$ cat src/rtl/gen_fifo_dac_reader.sv
// gen_fifo_dac_reader: read side of the generator sample FIFO.
// Pops signed fixed-point samples, saturates them to [-1.0, 1.0), converts
// them to offset-binary DAC codes and shifts each code out MSB-first on a
// 3-wire serial link (cs_n / sclk / sdo).
module gen_fifo_dac_reader #(
   parameter int DATA_WIDTH = 32,
   parameter int INT_BITS   = 4,
   parameter int DAC_BITS   = 16,
   parameter int CLK_DIV    = 4,
   parameter int CS_GAP     = 2
) (
   input  logic                  clk,
   input  logic                  rst,
   input  logic                  en,
   input  logic                  fifo_empty,
   output logic                  fifo_rd_en,
   input  logic [DATA_WIDTH-1:0] fifo_rdata,
   output logic                  dac_cs_n,
   output logic                  dac_sclk,
   output logic                  dac_sdo,
   output logic                  busy,
   output logic                  clip,
   output logic [15:0]           sample_cnt
);

   localparam int FRAC  = DATA_WIDTH - INT_BITS;
   localparam int DIV_W = $clog2(2 * CLK_DIV);
   localparam int BIT_W = $clog2(DAC_BITS);
   localparam int GAP_W = $clog2(CS_GAP + 1);

   localparam logic [DIV_W-1:0] DIV_LAST = DIV_W'(2 * CLK_DIV - 1);
   localparam logic [DIV_W-1:0] DIV_HALF = DIV_W'(CLK_DIV);
   localparam logic [BIT_W-1:0] BIT_LAST = BIT_W'(DAC_BITS - 1);
   localparam logic [GAP_W-1:0] GAP_LAST = GAP_W'(CS_GAP - 1);

   // 1.0 in the sample format, widened by one bit so s + 1.0 cannot overflow
   localparam logic signed [DATA_WIDTH:0] ONE = {{INT_BITS{1'b0}}, 1'b1, {FRAC{1'b0}}};

   typedef enum logic [2:0] {
      IDLE,
      READ,
      CAPT,
      SHIFT,
      GAP
   } state_t;

   state_t                 state, state_next;
   logic [DIV_W-1:0]       div_cnt, div_next;
   logic [BIT_W-1:0]       bit_cnt, bit_next;
   logic [GAP_W-1:0]       gap_cnt, gap_next;
   logic [DAC_BITS-1:0]    shreg, shreg_next;

   logic signed [DATA_WIDTH:0] s_ext;
   logic signed [DATA_WIDTH:0] sum;
   logic                       sat_hi;
   logic                       sat_lo;
   logic [DAC_BITS-1:0]        code;
   logic                       sum_unused;

   logic                       rd_en_next;
   logic                       cs_n_next;
   logic                       sclk_next;
   logic                       sdo_next;
   logic                       busy_next;
   logic                       clip_next;
   logic [15:0]                cnt_next;

   // Saturate the incoming sample and convert it to an offset-binary code
   always_comb begin
      s_ext  = {fifo_rdata[DATA_WIDTH-1], fifo_rdata};
      sum    = s_ext + ONE;
      sat_hi = (s_ext >= ONE);
      sat_lo = (s_ext < -ONE);
      if (sat_hi) begin
         code = '1;
      end else if (sat_lo) begin
         code = '0;
      end else begin
         code = sum[FRAC -: DAC_BITS];
      end
   end

   assign sum_unused = ^sum;

   // State, frame counters, shift register and all registered outputs
   always_ff @(posedge clk or posedge rst) begin
      if (rst) begin
         state      <= IDLE;
         div_cnt    <= '0;
         bit_cnt    <= '0;
         gap_cnt    <= '0;
         shreg      <= '0;
         fifo_rd_en <= 1'b0;
         dac_cs_n   <= 1'b1;
         dac_sclk   <= 1'b0;
         dac_sdo    <= 1'b0;
         busy       <= 1'b0;
         clip       <= 1'b0;
         sample_cnt <= '0;
      end else begin
         state      <= state_next;
         div_cnt    <= div_next;
         bit_cnt    <= bit_next;
         gap_cnt    <= gap_next;
         shreg      <= shreg_next;
         fifo_rd_en <= rd_en_next;
         dac_cs_n   <= cs_n_next;
         dac_sclk   <= sclk_next;
         dac_sdo    <= sdo_next;
         busy       <= busy_next;
         clip       <= clip_next;
         sample_cnt <= cnt_next;
      end
   end

   // Next-state and counter sequencing: IDLE -> READ -> CAPT -> SHIFT -> GAP
   always_comb begin
      state_next = state;
      div_next   = div_cnt;
      bit_next   = bit_cnt;
      gap_next   = gap_cnt;
      shreg_next = shreg;
      case (state)
         IDLE: begin
            if (en && !fifo_empty) begin
               state_next = READ;
            end
         end
         READ: begin
            state_next = CAPT;
         end
         CAPT: begin
            state_next = SHIFT;
            div_next   = '0;
            bit_next   = '0;
            shreg_next = code;
         end
         SHIFT: begin
            if (div_cnt == DIV_LAST) begin
               div_next = '0;
               if (bit_cnt == BIT_LAST) begin
                  state_next = GAP;
                  gap_next   = '0;
                  shreg_next = '0;
               end else begin
                  bit_next   = bit_cnt + 1'b1;
                  shreg_next = {shreg[DAC_BITS-2:0], 1'b0};
               end
            end else begin
               div_next = div_cnt + 1'b1;
            end
         end
         GAP: begin
            if (gap_cnt == GAP_LAST) begin
               state_next = IDLE;
            end else begin
               gap_next = gap_cnt + 1'b1;
            end
         end
         default: begin
            state_next = IDLE;
         end
      endcase
   end

   // Output values for the coming cycle; derived from next-state values so
   // that the registered outputs line up with the state they belong to
   always_comb begin
      rd_en_next = (state_next == READ);
      cs_n_next  = (state_next != SHIFT);
      sclk_next  = (state_next == SHIFT) && (div_next >= DIV_HALF);
      sdo_next   = (state_next == SHIFT) && shreg_next[DAC_BITS-1];
      busy_next  = (state_next != IDLE);
      clip_next  = (state == CAPT) && (sat_hi || sat_lo);
      cnt_next   = sample_cnt;
      if ((state == SHIFT) && (state_next == GAP)) begin
         cnt_next = sample_cnt + 16'd1;
      end
   end

endmodule

$ cat config.mk
export PLATFORM = ihp-sg13g2
export DESIGN_NAME = gen_fifo_dac_reader
export DESIGN_NICKNAME = d
export VERILOG_FILES = /design/src/rtl/gen_fifo_dac_reader.sv
export SDC_FILE = /design/constraint.sdc
export NUM_CORES = 1
export LEC_CHECK = 0
export ABC_AREA = 1
export BUFFER_PORTS_ARGS = -buffer_cell sg13g2_buf_4
export CORE_MARGIN = 20
export CORE_UTILIZATION = 50
export CTS_CLUSTER_SIZE = 5
export DETAILED_ROUTE_END_ITERATION = 7
export PLACE_DENSITY = 0.86
export SYNTH_ARGS = -nofsm -noshare
export SYNTH_HDL_FRONTEND = slang
export SYNTH_SLANG_ARGS = --single-unit
$ cat constraint.sdc
create_clock -name clk -period 2.25 [get_ports clk]
set_input_delay 0.3375 -clock clk [delete_from_list [all_inputs] [get_ports clk]]
set_output_delay 0.3375 -clock clk [all_outputs]
set_load 0.02 [all_outputs]
==> impl_results.rst, run 1 <==
.. list-table::
   :header-rows: 1

   * - Metric
     - Value
   * - DRC violations left
     - 0
   * - Leading cell types in the layout, fill and taps excluded
     - sg13g2_buf_4 (53), sg13g2_dfrbpq_1 (50), sg13g2_nand2_1 (43), sg13g2_inv_1 (36), sg13g2_nand3_1 (26)
   * - Share of the yosys chip area belonging to registers
     - 59.7%
   * - Transition time at the pin with the least slew margin
     - 0.243 ns
   * - Number of buffers inserted by port buffering
     - 44
   * - Kind of start point of the critical path
     - flop
   * - Slew HR
     - about 90%
   * - Layout Utilization
     - approximately 64%
   * - Clock tree from TritonCTS
     - done
   * - Worst-path maximum fanout
     - 5
   * - Vias per std cell
     - approximately 5.5
   * - Vias in the first global route
     - 1812
   * - Count of pins on the block boundary
     - 58
   * - Clk buf depth
     - 2
   * - Number of pins exceeding their max-slew limit in the final report
     - 0
   * - Cell at the root of the clock tree
     - sg13g2_buf_4
   * - Signal arrival time at the worst endpoint
     - 1.50 ns
   * - Net total in the final layout
     - 345
   * - Most instantiated flip-flop cell in the synthesis netlist
     - sg13g2_dfrbpq_1
   * - Number of max-fanout violations in the final report
     - 0
   * - Unrepaired setup endpoints after global routing
     - false
   * - Leading cell type in the layout, fill and taps excluded
     - sg13g2_buf_4
   * - # H-tree levels
     - 3
   * - Setup Skew
     - 0.00522 ns
   * - TritonCTS sink count
     - 50
   * - Antenna-violating nets left
     - 0
   * - Endpoint required time on the critical path
     - 2.37 ns
   * - Number of buffers inserted by hold repair at cts
     - 0
   * - Number of antenna violations at the first check in global routing
     - 0
   * - Detailed placer's ending HPWL
     - roughly 5600 um
   * - Tot Pwr
     - about 2.6 mW
   * - Tapcells inserted
     - 0
   * - Horizontal extent of the die
     - 131 um
   * - Unique cell type count in the Yosys netlist
     - 27
   * - Wire per inst
     - approximately 23 um
   * - FMAX
     - 0.725 GHz
   * - Leakage power of the design
     - 213 nW
   * - Max-cap violation count
     - 0
   * - Number of fill cells in the layout
     - 380
   * - Part of the power in combinational logic
     - 27.1%
   * - First-pass GRT wire length
     - 11200 um
   * - Total negative slack
     - 0 ns
   * - Placed Cells incl. Taps
     - 298
   * - Internal power summed over all cells
     - about 1.9 mW
   * - Violation count after the first detailed-routing iteration
     - 82
   * - Starting density of the core
     - 52.3%
   * - Congestion Overflow GR
     - 0
   * - Clock buffers created by TritonCTS
     - 9
   * - Net load switching power
     - 0.704 mW
   * - Fin crit share
     - 61.3%
   * - Portion of total power attributed to sequential cells
     - 59.6%
   * - Peak VDD IR
     - 4730 uV
   * - Number of instances in the synthesized netlist
     - 243
   * - # diodes
     - 0
   * - Min Clock Period, post-route
     - 1.38 ns
   * - Maximum number of pins on one net before global-route repair
     - 9
   * - Number of buffers inserted by post-CTS setup repair
     - 0
   * - Kind of critical path
     - reg2reg
   * - Part of the power in the clock network
     - a little over an eighth
   * - Die span in y
     - 131 um
   * - Number of failing setup endpoints in the final timing report
     - 0
   * - Total routing usage reported by global routing
     - 5.93%
   * - Share of cells above drive strength 1
     - 22.4%
   * - Number of gates given a new drive strength after cts
     - 0
   * - Number of hold violations in the final report
     - 0
   * - Fin cells
     - 313
   * - Die ar.
     - 0.0171 mm2
   * - Post-Synthesis Net Count
     - ~280
   * - Total standard cell area after synthesis
     - between 0.004 and 0.005 mm2
   * - Synth warn
     - 1
   * - Worst min-delay path category
     - in2reg
   * - Routability Congestion
     - 0.490
   * - Clock insertion delay at the later pin of the skew report
     - 0.24 ns
   * - Run status
     - complete, no violations
   * - Mean post-synth cell area
     - 16.9 um2
   * - Layout overhead on the synthesized area
     - 21.5%
   * - Clk pin slew, worst setup/hold paths
     - 0.05 ns
   * - Overall routed net length
     - 7050 um
   * - Element type at the critical path end
     - flop
   * - Power density cells
     - 530 mW/mm2
   * - Std-Cell Rows
     - 23
   * - DRT Pass-1 Iters
     - 4
   * - Number of vias in the routed layout
     - 1713
   * - Floorplan Core Area
     - 0.00785 mm2
   * - Flop and latch count out of synthesis
     - 50
   * - Switching power as a share of total power
     - 26.6%
## critical path, stage by stage, from the launching register on
cell and delay (ns):
sg13g2_dfrbpq_1 0.20, sg13g2_inv_4 0.04, sg13g2_nand2_2 0.10, sg13g2_nor2_2 0.09
sg13g2_nand2_2 0.08, sg13g2_nor2b_2 0.11, sg13g2_buf_1 0.16, sg13g2_nand3_1 0.18
sg13g2_nor2b_2 0.11, sg13g2_nand3_1 0.11, sg13g2_nand2_1 0.05, sg13g2_nand2_1 0.05
## state kept, by name, indices dropped and copies added, names as in the netlist
| register | count |
|---|---|
| shreg | 16 |
| busy | 1 |
| fifo_rd_en | 1 |
| sample_cnt | 16 |
| div_cnt | 3 |
| dac_sdo | 1 |
| dac_cs_n | 1 |
| gap_cnt | 2 |
| clip | 1 |
| state | 3 |
| dac_sclk | 1 |
| bit_cnt | 4 |
## synth_stat cells, types with 2 or more instances
library cell | instances | area, um2
sg13g2_and3_1 | 2 | 25.4
sg13g2_nor3_2 | 2 | 32.7
sg13g2_nor2b_2 | 2 | 25.4
sg13g2_xor2_1 | 4 | 58.1
sg13g2_nand2_2 | 2 | 21.8
sg13g2_nor3_1 | 4 | 36.3
sg13g2_and2_1 | 2 | 18.1
sg13g2_nor2_1 | 18 | 131
sg13g2_dfrbpq_1 | 50 | 2450
sg13g2_nand3_1 | 26 | 236
sg13g2_nor2_2 | 6 | 65.3
sg13g2_nand2_1 | 43 | 312
sg13g2_a21oi_1 | 9 | 81.6
sg13g2_buf_2 | 3 | 27.2
sg13g2_xnor2_1 | 8 | 116
sg13g2_inv_1 | 30 | 163
sg13g2_nor2b_1 | 3 | 27.2
sg13g2_o21ai_1 | 20 | 181
## power by group through the flow
| stage | combinational (mW) | sequential [mW] | clock (mW) |
|---|---|---|---|
| floorplan | 0.494 | 1.59 | 0 |
| global placement | 0.690 | 1.59 | 0 |
| detailed placement | 0.715 | 1.59 | 0 |
| CTS | 0.722 | 1.58 | 0.357 |
| global route | 0.809 | 1.59 | 0.388 |
| finish | 0.715 | 1.58 | 0.352 |
## layout make-up
| cell class | count | area, um2 | area share [%] |
|---|---|---|---|
| clock buffer | 9 | 131 | 2.62 |
| clock inverter | 6 | 32.7 | 0.655 |
| inverter | 32 | 181 | 3.64 |
| multi-input combinational | 157 | 1440 | 28.8 |
| sequential | 50 | 2450 | 49.2 |
| timing repair buffer | 59 | 751 | 15.1 |
## cell families after synthesis
| logic type | after synthesis | share of synthesized area, % |
|---|---|---|
| buf+inv | 36 | 5.26 |
| flops | 50 | 59.7 |
| simple gates | 113 | 23.4 |
| xor+xnor | 12 | 4.25 |
| compound gates | 32 | 7.34 |
## worst paths after layout
kind                                         endpoint  depth (start not counted)                    from  slack, ns
max                        sample_cnt[15]$_DFFE_PP0P_                         11      state[2]$_DFF_PP0_       0.87
min                              fifo_rd_en$_DFF_PP0_                          2              fifo_empty       0.25
max reg2reg                sample_cnt[15]$_DFFE_PP0P_                         11      state[2]$_DFF_PP0_       0.87
min reg2reg                    gap_cnt[1]$_DFFE_PP0P_                          2  gap_cnt[1]$_DFFE_PP0P_       0.27
max in group asynchronous       shreg[10]$_DFFE_PP0P_                          5                     rst       1.26
min in group asynchronous          state[1]$_DFF_PP0_                          2                     rst       0.46
## layer usage
layer   vias up  part of all wire (%)  wire [um]  global-route usage (%)
Metal3       30                    34       2430                    7.36
Metal5        -                     0          0                       0
Metal4        0                   2.5        178                       0
Metal2      730                    63       4440                    17.8
Metal1      953                     -          -                       -
## per-stage QoR
stage | cell area, um2 | hold WS, ns | setup WS [ns]
2_1_floorplan | 4100 | 0.246 | 0.830
3_3_place_gp | 4820 | 0.256 | 0.971
3_5_place_dp | 4820 | 0.262 | 0.873
4_1_cts | 4980 | 0.248 | 0.864
5_1_grt | 4980 | 0.237 | 0.744
6_report | 4980 | 0.252 | 0.870
(Power assumes the default switching activity.)
==> inputs of run 2 (changes only) <==
==> constraint.sdc (replaced) <==
create_clock -name clk -period 1.33 [get_ports clk]
set_input_delay 0.1995 -clock clk [delete_from_list [all_inputs] [get_ports clk]]
set_output_delay 0.1995 -clock clk [all_outputs]
set_load 0.02 [all_outputs]
==> impl_results.rst, run 2 (same netlist as run 1, synthesis figures left out) <==
.. list-table::
   :header-rows: 1

   * - Metric
     - Value
   * - Number of buffers inserted by hold repair at cts
     - 0 (unchanged)
   * - Floorplan Core Area
     - 0.00785 mm2 (unchanged)
   * - Number of pins exceeding their max-slew limit in the final report
     - 0 (unchanged)
   * - Min Clock Period, post-route
     - 1.25 ns (was 1.38 ns)
   * - Tapcells inserted
     - 0 (unchanged)
   * - Leading cell types in the layout, fill and taps excluded
     - sg13g2_buf_4 (53), sg13g2_dfrbpq_1 (44), sg13g2_nand2_1 (42), sg13g2_inv_1 (36), sg13g2_nand3_1 (26) (was sg13g2_buf_4 (53), sg13g2_dfrbpq_1 (50), sg13g2_nand2_1 (43), sg13g2_inv_1 (36), sg13g2_nand3_1 (26))
   * - Max-cap violation count
     - 0 (unchanged)
   * - Leading registers by flop count
     - sample_cnt (16), shreg (16), bit_cnt (4) (unchanged)
   * - Launch point of the worst reg-to-reg path
     - bit_cnt[1]$_DFFE_PP0P_ (was state[2]$_DFF_PP0_)
   * - Peak VDD IR
     - 11500 uV (was 4730 uV)
   * - Kind of critical path
     - reg2reg (unchanged)
   * - Worst min-delay path category
     - in2reg (unchanged)
   * - Number of instances on the worst hold path
     - 2 (unchanged)
   * - Detailed placer's ending HPWL
     - 5730 um (was 5590 um)
   * - Element type at the critical path end
     - flop (unchanged)
   * - Run status
     - complete, no violations (unchanged)
   * - Clock buffers created by TritonCTS
     - 9 (unchanged)
   * - Worst Hold Launch
     - fifo_empty (unchanged)
   * - TritonCTS sink count
     - 50 (unchanged)
   * - Congestion Overflow GR
     - 0 (unchanged)
   * - Clk buf depth
     - 2 (unchanged)
   * - Routability Congestion
     - 0.491 (was 0.490)
   * - Worst Hold Endpoint
     - fifo_rd_en$_DFF_PP0_ (unchanged)
   * - Starting density of the core
     - 52.3% (unchanged)
   * - Count of cells along the worst register-to-register path
     - 8 (was 11)
   * - Number of buffers inserted by port buffering
     - 44 (unchanged)
   * - Layout overhead on the synthesized area
     - 24.7% (was 21.5%)
   * - Transition time at the pin with the least slew margin
     - 0.211 ns (was 0.243 ns)
   * - Total negative slack
     - 0 ns (unchanged)
   * - Violation count after the first detailed-routing iteration
     - 63 (was 82)
   * - # diodes
     - 0 (unchanged)
   * - Wire per inst
     - 22.4 um (was 22.5 um)
   * - Horizontal extent of the die
     - 131 um (unchanged)
   * - Unrepaired setup endpoints after global routing
     - false (unchanged)
   * - Number of vias in the routed layout
     - 1782 (was 1713)
   * - Area after DPL
     - 0.00488 mm2 (was 0.00482 mm2)
   * - Cell area after layout
     - 0.00511 mm2 (was 0.00498 mm2)
   * - Antenna-violating nets left
     - 0 (unchanged)
   * - Std-Cell Rows
     - 23 (unchanged)
   * - Share of cells above drive strength 1
     - 24.7% (was 22.4%)
   * - # H-tree levels
     - 3 (unchanged)
   * - Vias in the first global route
     - 1809 (was 1812)
   * - Number of max-fanout violations in the final report
     - 0 (unchanged)
   * - Number of fill cells in the layout
     - 386 (was 380)
   * - Endpoint required time on the critical path
     - 1.44 ns (was 2.37 ns)
   * - Maximum number of pins on one net before global-route repair
     - 9 (unchanged)
   * - Reg-to-reg endpoint
     - sample_cnt[3]$_DFFE_PP0P_ (was sample_cnt[15]$_DFFE_PP0P_)
   * - Kind of start point of the critical path
     - flop (unchanged)
   * - Power density cells
     - 899 mW/mm2 (was 530 mW/mm2)
   * - Total routing usage reported by global routing
     - 5.95% (was 5.93%)
   * - Worst-path maximum fanout
     - 6 (was 5)
   * - Count of pins on the block boundary
     - 58 (unchanged)
   * - Die span in y
     - 131 um (unchanged)
   * - Clock tree from TritonCTS
     - done (unchanged)
   * - Minimum setup slack among reg-to-reg paths
     - 0.08 ns (was 0.87 ns)
   * - Leakage power of the design
     - 206 nW (was 213 nW)
   * - Leading cell type in the layout, fill and taps excluded
     - sg13g2_buf_4 (unchanged)
   * - DRC violations left
     - 0 (unchanged)
   * - FMAX
     - 0.803 GHz (was 0.725 GHz)
   * - Signal arrival time at the worst endpoint
     - 1.36 ns (was 1.50 ns)
   * - Clk pin slew, worst setup/hold paths
     - 0.05 ns (about the same)
   * - Slew HR
     - 91.6% (was 90.3%)
   * - Number of failing setup endpoints in the final timing report
     - 0 (unchanged)
   * - Number of antenna violations at the first check in global routing
     - 0 (unchanged)
   * - Die ar.
     - 0.0171 mm2 (unchanged)
   * - Clock insertion delay at the later pin of the skew report
     - 0.23 ns (was 0.24 ns)
   * - DRT Pass-1 Iters
     - 4 (unchanged)
   * - Overall routed net length
     - 7250 um (was 7050 um)
   * - Setup Skew
     - 0.00335 ns (was 0.00522 ns)
   * - Fin crit share
     - 93.6% (was 61.3%)
   * - First-pass GRT wire length
     - 11300 um (was 11200 um)
   * - Number of hold violations in the final report
     - 0 (unchanged)
   * - Cell at the root of the clock tree
     - sg13g2_buf_4 (unchanged)
   * - Net total in the final layout
     - 356 (was 345)
   * - Vias per std cell
     - 5.50 (was 5.47)
-- run 2: metrics by stage --
stage	setup slack [ns]	power, mW	instances	utilization, %	hold slack, ns
2_1_floorplan	0.0481	3.53	243	-	0.246
3_3_place_gp	0.148	3.96	302	62.2	0.254
3_5_place_dp	0.0882	4.02	302	62.2	0.272
4_1_cts	0.0756	4.62	317	64.3	0.105
5_1_grt	0.00162	4.85	324	65.2	0.0934
6_report	0.0846	4.60	324	65.2	0.112
-- run 2: worst max-delay path, stage by stage (launching register included) --
cell             delay, ns
sg13g2_dfrbpq_1       0.21
sg13g2_nand3_1        0.14
sg13g2_nor2_2         0.10
sg13g2_nand2_2        0.07
sg13g2_nor2b_2        0.13
sg13g2_inv_1          0.13
sg13g2_nor2_2         0.11
sg13g2_nand3_1        0.12
sg13g2_xnor2_1        0.13
-- run 2: layout make-up --
type | instances | area [um2] | area share [%]
Inverter | 32 | 181 | 3.55
Sequential cell | 50 | 2460 | 48.1
Clock inverter | 6 | 32.7 | 0.639
Multi-Input combinational cell | 157 | 1450 | 28.3
Clock buffer | 9 | 131 | 2.55
Timing Repair Buffer | 70 | 862 | 16.8
-- run 2: power by group --
group | switching (mW) | internal (mW)
Sequential | 0.116 | 2.56
Combinational | 0.790 | 0.549
Clock | 0.325 | 0.263
-- run 2: per-layer routing --
metal	track usage [%]	routed length [um]	vias to the layer above
Metal5	0	0	-
Metal2	17.7	4610	774
Metal3	7.50	2530	29
Metal1	-	-	979
Metal4	0	117	0
-- run 2: how the worst max path moves through the flow --
stage	startpoint	end	slack (ns)
final	bit_cnt[1]$_DFFE_PP0P_	sample_cnt[3]$_DFFE_PP0P_	0.08
after global routing	sample_cnt[3]$_DFFE_PP0P_	sample_cnt[14]$_DFFE_PP0P_	0.002
after CTS	sample_cnt[1]$_DFFE_PP0P_	sample_cnt[15]$_DFFE_PP0P_	0.08
after global placement	sample_cnt[1]$_DFFE_PP0P_	sample_cnt[15]$_DFFE_PP0P_	0.15
after detailed placement	sample_cnt[1]$_DFFE_PP0P_	sample_cnt[15]$_DFFE_PP0P_	0.09
after floorplan	rst	bit_cnt[0]$_DFFE_PP0P_	0.05
-- run 2: what timing repair did --
item                       in CTS  in global routing
setup buffers                   0                  7
setup endpoints to repair       0                  2
resized for setup               0                  9
hold endpoints to repair        0                  0
==> inputs of run 3 (changes only) <==
--- a/config.mk
+++ b/config.mk
@@ -5,13 +5,14 @@
 export SDC_FILE = /design/constraint.sdc
 export NUM_CORES = 1
 export LEC_CHECK = 0
-export ABC_AREA = 1
 export BUFFER_PORTS_ARGS = -buffer_cell sg13g2_buf_4
 export CORE_MARGIN = 20
 export CORE_UTILIZATION = 50
 export CTS_CLUSTER_SIZE = 5
 export DETAILED_ROUTE_END_ITERATION = 7
-export PLACE_DENSITY = 0.86
+export PLACE_DENSITY = 0.85
+export SETUP_SLACK_MARGIN = 0.3
+export SKIP_CTS_REPAIR_TIMING = 1
 export SYNTH_ARGS = -nofsm -noshare
 export SYNTH_HDL_FRONTEND = slang
 export SYNTH_SLANG_ARGS = --single-unit
==> impl_results.rst, run 3 <==
.. list-table::
   :header-rows: 1

   * - Metric
     - Value
   * - Run status
     - complete, no violations (unchanged)
   * - Number of fill cells in the layout
     - 390 (was 386)
   * - Leakage power of the design
     - 204 nW (was 206 nW)
   * - Clock insertion delay at the later pin of the skew report
     - 0.23 ns (about the same)
   * - Peak VDD IR
     - 12100 uV (was 11500 uV)
   * - # H-tree levels
     - 3 (unchanged)
   * - Vias in the first global route
     - 1998 (was 1809)
   * - First-pass GRT wire length
     - 11800 um (was 11300 um)
   * - Count of pins on the block boundary
     - 58 (unchanged)
   * - Slew HR
     - 91.2% (was 91.6%)
   * - Share of cells above drive strength 1
     - 29.2% (was 24.7%)
   * - Min Clock Period, post-route
     - 1.14 ns (was 1.25 ns)
   * - Worst min-delay path category
     - in2reg (unchanged)
   * - Number of hold violations in the final report
     - 0 (unchanged)
   * - Fin cells
     - 380 (was 324)
   * - Post-Synthesis Net Count
     - 294 (was 279)
   * - Die ar.
     - 0.0179 mm2 (was 0.0171 mm2)
   * - Sequential cell area
     - 0.00247 mm2 (was 0.00246 mm2)
   * - Leading registers by flop count
     - sample_cnt (16), shreg (16), bit_cnt (4) (unchanged)
   * - Number of vias in the routed layout
     - 2197 (was 1782)
   * - Kind of start point of the critical path
     - flop (unchanged)
   * - Routability Congestion
     - 0.515 (was 0.491)
   * - Synth top area cells
     - sg13g2_dfrbpq_1 (56%), sg13g2_nand3_1 (6.4%), sg13g2_xnor2_1 (5.0%) (was sg13g2_dfrbpq_1 (60%), sg13g2_nand2_1 (7.6%), sg13g2_nand3_1 (5.7%))
   * - Leading cell type in the layout, fill and taps excluded
     - sg13g2_buf_4 (unchanged)
   * - Setup Skew
     - 0.00364 ns (was 0.00335 ns)
   * - Number of failing setup endpoints in the final timing report
     - 0 (unchanged)
   * - Net load switching power
     - 0.992 mW (was 1.23 mW)
   * - Count of cells along the worst register-to-register path
     - 8 (unchanged)
   * - Net total in the final layout
     - 412 (was 356)
   * - Power density cells
     - 730 mW/mm2 (was 899 mW/mm2)
   * - Mean post-synth cell area
     - 17.0 um2 (was 16.9 um2)
   * - Vias per std cell
     - 5.78 (was 5.50)
   * - Cell at the root of the clock tree
     - sg13g2_buf_4 (unchanged)
   * - Number of instances in the synthesized netlist
     - 258 (was 243)
   * - DRT Pass-1 Iters
     - 4 (unchanged)
   * - Element type at the critical path end
     - flop (unchanged)
   * - Die span in y
     - 134 um (was 131 um)
   * - Layout Utilization
     - 70.1% (was 65.2%)
   * - Post-synth top cells
     - sg13g2_dfrbpq_1 (50), sg13g2_inv_1 (38), sg13g2_nand3_1 (31) (was sg13g2_dfrbpq_1 (50), sg13g2_nand2_1 (43), sg13g2_inv_1 (30))
   * - Total negative slack
     - 0 ns (unchanged)
   * - Footprint of the multi-input gates
     - 0.00172 mm2 (was 0.00145 mm2)
   * - Transition time at the pin with the least slew margin
     - 0.221 ns (was 0.211 ns)
   * - Leading cell types in the layout, fill and taps excluded
     - sg13g2_buf_4 (57), sg13g2_buf_1 (52), sg13g2_inv_1 (42), sg13g2_dfrbpq_1 (38), sg13g2_nand3_1 (31) (was sg13g2_buf_4 (53), sg13g2_dfrbpq_1 (44), sg13g2_nand2_1 (42), sg13g2_inv_1 (36), sg13g2_nand3_1 (26))
   * - Worst-path maximum fanout
     - 8 (was 6)
   * - Number of buffers inserted by port buffering
     - 44 (unchanged)
   * - Horizontal extent of the die
     - 134 um (was 131 um)
   * - Cell type with the largest total area after synthesis
     - sg13g2_dfrbpq_1 (unchanged)
   * - Starting density of the core
     - 52.0% (was 52.3%)
   * - Clock tree from TritonCTS
     - done (unchanged)
   * - Number of antenna violations at the first check in global routing
     - 0 (unchanged)
   * - TritonCTS sink count
     - 50 (unchanged)
   * - Part of the power in combinational logic
     - 23.2% (was 29.1%)
   * - Most instantiated flip-flop cell in the synthesis netlist
     - sg13g2_dfrbpq_1 (unchanged)
   * - Portion of total power attributed to sequential cells
     - 63.2% (was 58.1%)
   * - Unrepaired setup endpoints after global routing
     - true (was false)
   * - Yosys top cell area share
     - 55.8% (was 59.7%)
   * - Top-count cell post-synth
     - sg13g2_dfrbpq_1 (unchanged)
   * - Maximum number of pins on one net before global-route repair
     - 9 (unchanged)
   * - Part of the power in the clock network
     - 13.6% (was 12.8%)
   * - Max-cap violation count
     - 0 (unchanged)
   * - Clk pin slew, worst setup/hold paths
     - 0.05 ns (about the same)
   * - Overall routed net length
     - 8430 um (was 7250 um)
   * - Layout overhead on the synthesized area
     - 35.0% (was 24.7%)
   * - Switching power as a share of total power
     - 23.0% (was 26.8%)
   * - Tapcells inserted
     - 0 (unchanged)
   * - Internal power summed over all cells
     - 3.33 mW (was 3.37 mW)
   * - Synth warn
     - 1 (unchanged)
   * - Signal arrival time at the worst endpoint
     - 1.24 ns (was 1.36 ns)
   * - # diodes
     - 0 (unchanged)
   * - Clk buf depth
     - 2 (unchanged)
   * - Fin crit share
     - 85.5% (was 93.6%)
   * - Antenna-violating nets left
     - 0 (unchanged)
   * - Cell area after layout
     - 0.00592 mm2 (was 0.00511 mm2)
   * - Floorplan Core Area
     - 0.00845 mm2 (was 0.00785 mm2)
   * - Flop and latch count out of synthesis
     - 50 (unchanged)
   * - Placed Cells incl. Taps
     - 324 (was 302)
   * - Number of max-fanout violations in the final report
     - 0 (unchanged)
   * - Number of pins exceeding their max-slew limit in the final report
     - 0 (unchanged)
   * - Std-Cell Rows
     - 24 (was 23)
   * - Violation count after the first detailed-routing iteration
     - 101 (was 63)
   * - Number of instances on the worst hold path
     - 3 (was 2)
   * - Kind of critical path
     - reg2reg (unchanged)
   * - Total routing usage reported by global routing
     - 5.93% (was 5.95%)
   * - Share of the yosys chip area belonging to registers
     - 55.8% (was 59.7%)
   * - Unique cell type count in the Yosys netlist
     - 28 (was 27)
   * - Wire per inst
     - 22.2 um (was 22.4 um)
   * - Total standard cell area after synthesis
     - 0.00439 mm2 (was 0.00410 mm2)
   * - Area after DPL
     - 0.00518 mm2 (was 0.00488 mm2)
   * - Detailed placer's ending HPWL
     - 5800 um (was 5730 um)
   * - DRC violations left
     - 0 (unchanged)
   * - Congestion Overflow GR
     - 0 (unchanged)
   * - Endpoint required time on the critical path
     - 1.43 ns (was 1.44 ns)
   * - Clock buffers created by TritonCTS
     - 9 (unchanged)
   * - FMAX
     - 0.879 GHz (was 0.803 GHz)
## run 3: final cells by class
type,count,area share (%)
multi-input cells,158,29.0
clock buffers,9,2.21
flip-flops and latches,50,41.7
repair buffers,119,23.0
clock inverters,6,0.551
inverters,38,3.55
## run 3: path summary, 6_finish.rpt
check	from	endpoint	slack [ns]
min reg2reg	sample_cnt[10]$_DFFE_PP0P_	sample_cnt[10]$_DFFE_PP0P_	0.30
max reg2reg	state[1]$_DFF_PP0_	shreg[2]$_DFFE_PP0P_	0.19
max	state[1]$_DFF_PP0_	shreg[2]$_DFFE_PP0P_	0.19
min	en	fifo_rd_en$_DFF_PP0_	0.14
max in group asynchronous	rst	bit_cnt[2]$_DFFE_PP0P_	0.63
min in group asynchronous	rst	div_cnt[2]$_DFF_PP0_	0.22
## run 3: cells by family after synthesis
family	count (synthesis)	share of synthesized area, %
AO/OA/AOI/OAI	62	13.7
buffers and inverters	50	7.11
AND/OR/NAND/NOR	79	17.7
flip-flops	50	55.8
XOR/XNOR	17	5.62
## run 3: per-stage QoR
| step | setup WS [ns] | power [mW] | hold slack, ns |
|---|---|---|---|
| 5_1_grt | 0.134 | 4.51 | 0.138 |
| 4_1_cts | 0.0210 | 4.01 | 0.138 |
| 3_3_place_gp | 0.126 | 3.38 | 0.272 |
| 3_5_place_dp | 0.0389 | 3.43 | 0.284 |
| 2_1_floorplan | 0.257 | 3.18 | 0.270 |
| 6_report | 0.193 | 4.32 | 0.140 |
## run 3: worst max-delay path, stage by stage (launching register included)
cell	delay (ns)
sg13g2_dfrbpq_2	0.21
sg13g2_nand3b_1	0.12
sg13g2_buf_2	0.12
sg13g2_buf_8	0.08
sg13g2_nor3_2	0.11
sg13g2_buf_2	0.12
sg13g2_buf_8	0.09
sg13g2_a21oi_2	0.06
sg13g2_a22oi_1	0.09
## run 3: routing by layer
metal	up-vias	GRT usage, %	routed length [um]
Metal5	-	0	18
Metal4	2	0	218
Metal3	44	9.11	3520
Metal2	976	15.4	4670
Metal1	1175	-	-
## run 3: power groups by stage
stage | logic, mW | clock network (mW) | registers, mW
finish | 1.00 | 0.589 | 2.73
global route | 1.10 | 0.654 | 2.76
CTS | 0.697 | 0.597 | 2.71
detailed placement | 0.696 | 0 | 2.74
global placement | 0.661 | 0 | 2.72
floorplan | 0.476 | 0 | 2.71
